## src/rtl/rng_bit_fifo_pkg.sv

```systemverilog
// Shared constants for the RNG bit FIFO.
//   DATA_W    : width of the word presented to and consumed by the bus side
//   BUF_BITS  : depth of the shift buffer in bits
//   CNT_W     : width of the valid-bit counter (log2 of BUF_BITS)
//   BYTES_W   : width of the bytes-ready report (CNT_W - 3)
//   WORD_BITS : bits removed from the count by one read
package rng_bit_fifo_pkg;

  localparam int unsigned DATA_W    = 32;
  localparam int unsigned BUF_BITS  = 256;
  localparam int unsigned CNT_W     = 8;
  localparam int unsigned BYTES_W   = CNT_W - 3;
  localparam int unsigned WORD_BITS = 32;

  localparam logic [CNT_W-1:0] WORD_CNT = CNT_W'(WORD_BITS);
  localparam logic [CNT_W-1:0] CNT_MAX  = '1;

endpackage

```

## src/rtl/rng_bit_fifo_word_window_mux.sv

```systemverilog
// Variable-offset word select from the shift buffer.
// Ports:
//   sr_i   : shift buffer contents, newest bit at bit 0
//   cnt_i  : number of valid bits in the buffer
//   word_o : oldest unread word sr[cnt-1 -: DATA_W] when at least one whole
//            word is buffered, otherwise the bottom DATA_W bits of the buffer
module rng_bit_fifo_word_window_mux
  import rng_bit_fifo_pkg::*;
(
  input  logic [BUF_BITS-1:0] sr_i,
  input  logic [CNT_W-1:0]    cnt_i,
  output logic [DATA_W-1:0]   word_o
);

  logic [CNT_W-1:0]    offset;
  logic [BUF_BITS-1:0] shifted;

  always_comb begin
    // The oldest unread word starts WORD_BITS below the count; below one word
    // the window is pinned at the bottom of the buffer.
    offset  = (cnt_i >= WORD_CNT) ? (cnt_i - WORD_CNT) : '0;
    shifted = sr_i >> offset;
    word_o  = shifted[DATA_W-1:0];
  end

endmodule

```

## src/rtl/rng_bit_fifo.sv

```systemverilog
// Serial random-bit collector feeding the RNG bus-side register interface.
// Bits enter a BUF_BITS-deep shift buffer one per enabled clock; a read strobe
// consumes one DATA_W word per high cycle, or flushes the buffer when less than
// a whole word is held.
// Ports:
//   i_clock      : system clock, rising-edge active
//   i_rst        : asynchronous active-high reset
//   i_enb        : shift enable, captures i_ranBit on this edge
//   i_ranBit     : random bit to capture
//   i_read       : read strobe, one word consumed per high cycle
//   o_data       : oldest unread word (or buffer bottom when under one word)
//   o_bytesReady : whole bytes buffered, the count divided by eight
module rng_bit_fifo
  import rng_bit_fifo_pkg::*;
(
  input  logic               i_clock,
  input  logic               i_rst,
  input  logic               i_enb,
  input  logic               i_ranBit,
  input  logic               i_read,
  output logic [DATA_W-1:0]  o_data,
  output logic [BYTES_W-1:0] o_bytesReady
);

  logic [BUF_BITS-1:0] sr_q, sr_d;
  logic [CNT_W-1:0]    cnt_q, cnt_d;
  logic [CNT_W-1:0]    shift_inc;
  logic                flush;

  always_comb begin
    sr_d      = sr_q;
    cnt_d     = cnt_q;
    shift_inc = CNT_W'(i_enb);
    flush     = i_read && (cnt_q < WORD_CNT);

    if (flush) begin
      // Partial or empty word: discard everything, keep only this edge's bit.
      sr_d    = '0;
      sr_d[0] = i_enb & i_ranBit;
      cnt_d   = shift_inc;
    end else begin
      // Collection never stalls for reads.
      if (i_enb) begin
        sr_d = {sr_q[BUF_BITS-2:0], i_ranBit};
      end
      if (i_read) begin
        // cnt >= WORD_CNT here, so no underflow; max result is 224.
        cnt_d = cnt_q - WORD_CNT + shift_inc;
      end else if (i_enb && (cnt_q != CNT_MAX)) begin
        // At full count the bit still shifts in and the oldest is lost.
        cnt_d = cnt_q + 1'b1;
      end
    end
  end

  always_ff @(posedge i_clock or posedge i_rst) begin
    if (i_rst) begin
      sr_q  <= '0;
      cnt_q <= '0;
    end else begin
      sr_q  <= sr_d;
      cnt_q <= cnt_d;
    end
  end

  rng_bit_fifo_word_window_mux u_word_window_mux (
    .sr_i   (sr_q),
    .cnt_i  (cnt_q),
    .word_o (o_data)
  );

  assign o_bytesReady = cnt_q[CNT_W-1:3];

endmodule

```

## config.mk

```make
export PLATFORM = asap7
export DESIGN_NAME = rng_bit_fifo
export DESIGN_NICKNAME = d
export VERILOG_FILES = /design/src/rtl/rng_bit_fifo_pkg.sv /design/src/rtl/rng_bit_fifo_word_window_mux.sv /design/src/rtl/rng_bit_fifo.sv
export SDC_FILE = /design/constraint.sdc
export NUM_CORES = 2
export LEC_CHECK = 0
export ABC_AREA = 1
export BUFFER_PORTS_ARGS = -buffer_cell BUFx2_ASAP7_75t_R
export CORE_UTILIZATION = 60
export CORNER = WC
export CTS_CLUSTER_SIZE = 28
export DETAILED_ROUTE_END_ITERATION = 8
export PLACE_DENSITY = 0.75
export SLEW_MARGIN = 5
export SYNTH_ARGS = -nofsm -noshare
export SYNTH_HDL_FRONTEND = slang
export SYNTH_SLANG_ARGS = --single-unit
```

## constraint.sdc

```tcl
# times in ps, capacitances in fF
create_clock -name i_clock -period 2500 [get_ports i_clock]
set_clock_uncertainty 10 [all_clocks]
set_input_delay 125 -clock i_clock [delete_from_list [all_inputs] [get_ports i_clock]]
set_output_delay 125 -clock i_clock [all_outputs]
set_load 2 [all_outputs]
```

# == Word level (Yosys, flattened, before mapping) ==
# Cells that the tools add are included.
# Widths: inputs -> output; s select.
# classes
n_addsub,3
order_cmp,2
eq_ne,1
shifts,1
mux,6
bitwise,1
reduce_logical,4
# ops
cell,n
$mux 256,2
$shr 256x8->32,1
$mux 8,4
$add 8x1->8,1
$add 8x1->8 const B,1
$ge 8x6->1 const B,1
$lt 8x6->1 const B,1
$ne 8x8->1 const B,1
$sub 8x6->8 const B,1
$reduce_bool 3->1,1
$logic_and 1x1->1,2
$reduce_bool 2->1,1
$and 1x1->1,1
# totals
reg_bits,264
output_inout_bits,37
wordCells,20

# == Logic depth before layout (Yosys ltp) ==
# depth
ltp_word,5
depth_mapped,15
mapped_depth_nobuf,11

# == Cells and area by module ==
# A second synthesis with hierarchy kept.
# unflattened
hier_cells,4498
hier_area_um2,546.867
# by_module_without_submodules
module,n_inst,cells_each,area_each_um2
rng_bit_fifo_word_window_mux,1,3299,368.539
rng_bit_fifo,1,1199,178.328

# == Worst setup path before layout ==
# No wires, ideal clock.
# synth_timing
path_kind,register to output
startpoint,register cnt_q[0]
endpoint,output port o_data[5]
arrival_time_ps,530.6
path_slack_ps,1834.4
path_stages_with_launch,15
cell_sequence,DFFASRHQNx1 -> INVx1 -> OAI21x1 -> BUFx3 -> BUFx12f -> BUFx4f -> NOR2x1 -> OAI21x1 -> AOI21x1 -> OAI21x1 -> AOI21x1 -> NOR3x1 -> AOI21x1 -> NAND2x1 -> NAND2x1
# synth_between
elab_chain_cells,3
elab_cells_between_ends,4
classes_between,add/sub: 1; order compare: 1; shift: 1; mux: 1
# synth_rtl
item,line,text
"start, declared",rng_bit_fifo.sv:26,"logic [CNT_W-1:0] cnt_q, cnt_d;"
"start signal, assigned",rng_bit_fifo.sv:62,cnt_q <= cnt_d;
$sub 8x6->8 / $ge 8x6->1 (equally long branches),rng_bit_fifo_word_window_mux.sv:21,offset = (cnt_i >= WORD_CNT) ? (cnt_i - WORD_CNT) : '0;
$mux 8 *,rng_bit_fifo_word_window_mux.sv:21,
$shr 256x8->32 *,rng_bit_fifo_word_window_mux.sv:22,shifted = sr_i >> offset;
"end, declared",rng_bit_fifo.sv:21,"output logic [DATA_W-1:0] o_data,"
# Mark *: on every way between the ends. The rest lies on a longest branch, timed or not.

# == Worst setup path after layout ==
# layout_timing
startpoint,register cnt_q[6]
endpoint,output port o_data[13]
# The elaborated chain is that of the path after synthesis.

==> summary.md <==
| Metric | Value |
|---|---|
| Clock sinks | `264` |
| Worst-path clk slew | `22 ps` |
| Worst min-delay path category | `input port to async pin` |
| FF+latch count, synth | `264` |
| Worst skew pair latency | `137 ps` |
| Register Area | `100 um2` |
| CTS Buf Count | `18` |
| GRT Util Overall | `between 15 and 20%` |
| Pwr dens | `1560 mW/mm2` |
| Required time of the critical path | `2365 ps` |
| Vias/cell | `about 8.9` |
| CTS-repair resized insts | `0` |
| I/O pin cnt | `between 40 and 50` |
| Max_cap viols | `0` |
| Syn Std Cell Area | `531 um2` |
| Ant. Diodes | `0` |
| Post-CTS setup buffers | `0` |
| Crit path kind | `flop to primary output` |
| Residual DRC | `0` |
| Avg Synthesized Cell Area | `0.120 um2` |
| Gp weighted congestion | `between 0.6 and 0.7` |
| Final critical path time including I/O delays and setup | `1613 ps` |
| H-tree depth | `1` |
| Vias in the first global route | `about 36000` |
| Largest net degree at the start of global routing | `96` |
| Final hold violation count | `0` |
| Post-Route Utilization | `61.0%` |
| # hold bufs at CTS | `0` |
| Peak supply drop | `0.000924 V` |
| Clock buffer depth | `3` |
| Total core area | `874 um2` |
| # setup viols final | `0` |
| ANT nets after route | `0` |
| Die ar. | `between 0.001 and 0.0015 mm2` |
| Distinct cells, synth | `31` |
| PortBufs | `slightly above 40` |
| Sequential share of the synthesized area | `18.8%` |
| Max Clk Rate | `~620 MHz` |
| Dpl hpwl | `10.1 mm` |
| Total grt overflow | `0` |
| Period utilisation layout | `64.5%` |
| Max-slew violations | `0` |
| Synth warn | `1` |
| Reg2Reg Launch Point | `cnt_q[6]$_DFFE_PP0P_` |
| CP Data Arrival Time | `1478 ps` |
| WL per Instance | `2.77 um` |
| Layout Nets | `4426` |
| Mapped Cells | `4446` |
| WL M2 | `4.32 mm` |
| Worst-Margin Slew | `316 ps` |
| Multi-input gate area | `386 um2` |
| DRT iter0 DRCs | `1086` |
| Status | `finished, final reports clean` |
| First-pass GRT wire length | `20.1 mm` |
| RSZ-0062 raised after global routing | `false` |
| Root Buffer | `BUFx8` |
| TNS Setup | `0 ps` |
| CP startpoint | `cnt_q[6]$_DFFE_PP0P_` |
| P_leak | `around 6500 nW` |
| Most common flop cell mapped by yosys | `DFFASRHQNx1` |
| DIE HEIGHT | `31.8 um` |
| Site Rows | `109` |
| Starting Density | `between 60% and 70%` |
| M3 wire len | `6.68 mm` |
| Routed vias | `between 40000 and 50000` |
| M4 WL | `1.59 mm` |
| DRT Wirelength | `13.0 mm` |
| Slew margin rel. | `under 10%` |
| Max FO, Critical Path | `between 50 and 60` |
| CP Launch Type | `flop` |
| Area delta synth->final | `0.310%` |
| Fraction of layout cells with a size suffix above 1 | `8.60%` |
| Power Total | `0.000832 W` |
| CTS tree | `done` |
| CP endpoint kind | `primary output` |
| Pre-antenna DRT Iters | `4` |
| Fillcell total | `5000` |
| Async set or reset register ratio after synthesis | `100%` |
| Die Wd | `31.8 um` |
-- power breakdown --
group          total (W)  internal, W  switching, W
sequential     0.0000911    0.0000747     0.0000159
combinational   0.000662     0.000145      0.000511
clock          0.0000792    0.0000412     0.0000379
total           0.000832     0.000260      0.000565
-- cell usage after synthesis, types with 9 or more instances --
cell         number  share of area, %
NOR3x1           45               1.4
DFFASRHQNx1     264                19
INVx1           179               1.5
BUFx3            95               1.6
OAI21x1        1242                27
OA21x2           95               1.8
BUFx5            50               1.1
BUFx2           217               3.0
AOI21x1        1058                23
AOI211x1         10              0.33
OR3x1           108               1.8
AND3x1          165               2.7
AND2x2          122               2.0
NAND2x1         223               3.7
BUFx4f            9              0.20
NOR2x1          295               4.9
BUFx4            35              0.67
BUFx6f           14              0.38
AO21x1          204               3.4
-- sequential cells by signal, indices dropped and copies added, names as in the netlist --
signal	flops
cnt_q	8
sr_q	256
-- cells in the final DEF, fill, tap and decap left out, drive strengths merged --
cell type | Yosys | layout
AND2 | 122 | 122
AND3 | 165 | 165
AO21 | 204 | 204
AO22 | 1 | 1
AOI21 | 1058 | 1058
AOI211 | 10 | 10
BUF | 421 | 135
CKINVDC | 0 | 3
DFFASRHQN | 264 | 264
INV | 182 | 187
NAND2 | 224 | 224
NAND3 | 3 | 3
NOR2 | 295 | 295
NOR3 | 45 | 45
OA21 | 95 | 95
OA211 | 1 | 1
OAI21 | 1242 | 1242
OR2 | 1 | 1
OR3 | 108 | 108
OR4 | 2 | 2
TIEHI | 1 | 264
XOR2 | 2 | 2
-- worst paths after layout --
check	to	slack, ps	cells after the start
min	sr_q[22]$_DFFE_PP0P_	14	2
min in group i_clock	sr_q[0]$_DFFE_PP0P_	21	2
max	o_data[13]	887	14
min reg2reg	sr_q[5]$_DFFE_PP0P_	82	1
max in group asynchronous	sr_q[239]$_DFFE_PP0P_	2088	4
max reg2reg	sr_q[245]$_DFFE_PP0P_	1616	7
-- cell type report --
cell class / count / area share [%]
well taps: 273 / 1.49
multi-input cells: 3578 / 72.5
inverters: 182 / 1.64
tie cells: 264 / 2.17
repair buffers: 113 / 2.05
clock inverters: 8 / 0.271
clock buffers: 22 / 1.12
flip-flops and latches: 264 / 18.8
-- routing by layer --
| layer | GRT usage (%) | share of wire (%) |
|---|---|---|
| M6 | 0 | 0.046 |
| M4 | 3.64 | 12 |
| M2 | 35.8 | 33 |
| M7 | 0 | 0 |
| M3 | 32.2 | 51 |
| M5 | 3.28 | 3.4 |
-- critical path: stages (launching register included) --
cell	delay, ps
DFFASRHQNx1	141
NAND3x2	110
BUFx5	127
AND2x2	154
BUFx5	139
BUFx6f	99
BUFx5	153
AOI21x1	64
OAI21x1	47
NAND2x1	23
AOI21x1	23
AOI21x1	31
NAND2x1	41
OAI21x1	34
BUFx2	42
-- kinds of logic (layout without fill, tap and decap cells) --
group | after synthesis | count (layout) | share of synthesized area [%]
AOI/OAI and AO/OA | 2611 | 2611 | 56.1
and+or+nand+nor | 965 | 965 | 16.6
buffers and inverters | 603 | 325 | 8.45
DFF | 264 | 264 | 18.8
xor gates and xnor gates | 2 | 2 | 0.0604
other | 1 | 264 | 0.00823
-- metrics by stage --
step | setup WS [ps] | hold WS (ps) | instances | cell area, um2
6_report | 887 | 13.9 | 4704 | 533
5_1_grt | 850 | 12.7 | 4704 | 533
4_1_cts | 927 | 14.9 | 4704 | 533
3_5_place_dp | 1077 | 80.7 | 4674 | 526
3_3_place_gp | 1087 | 81.3 | 4674 | 526
2_1_floorplan | 1081 | 76.0 | 4709 | 543
(Power assumes the default switching activity.)
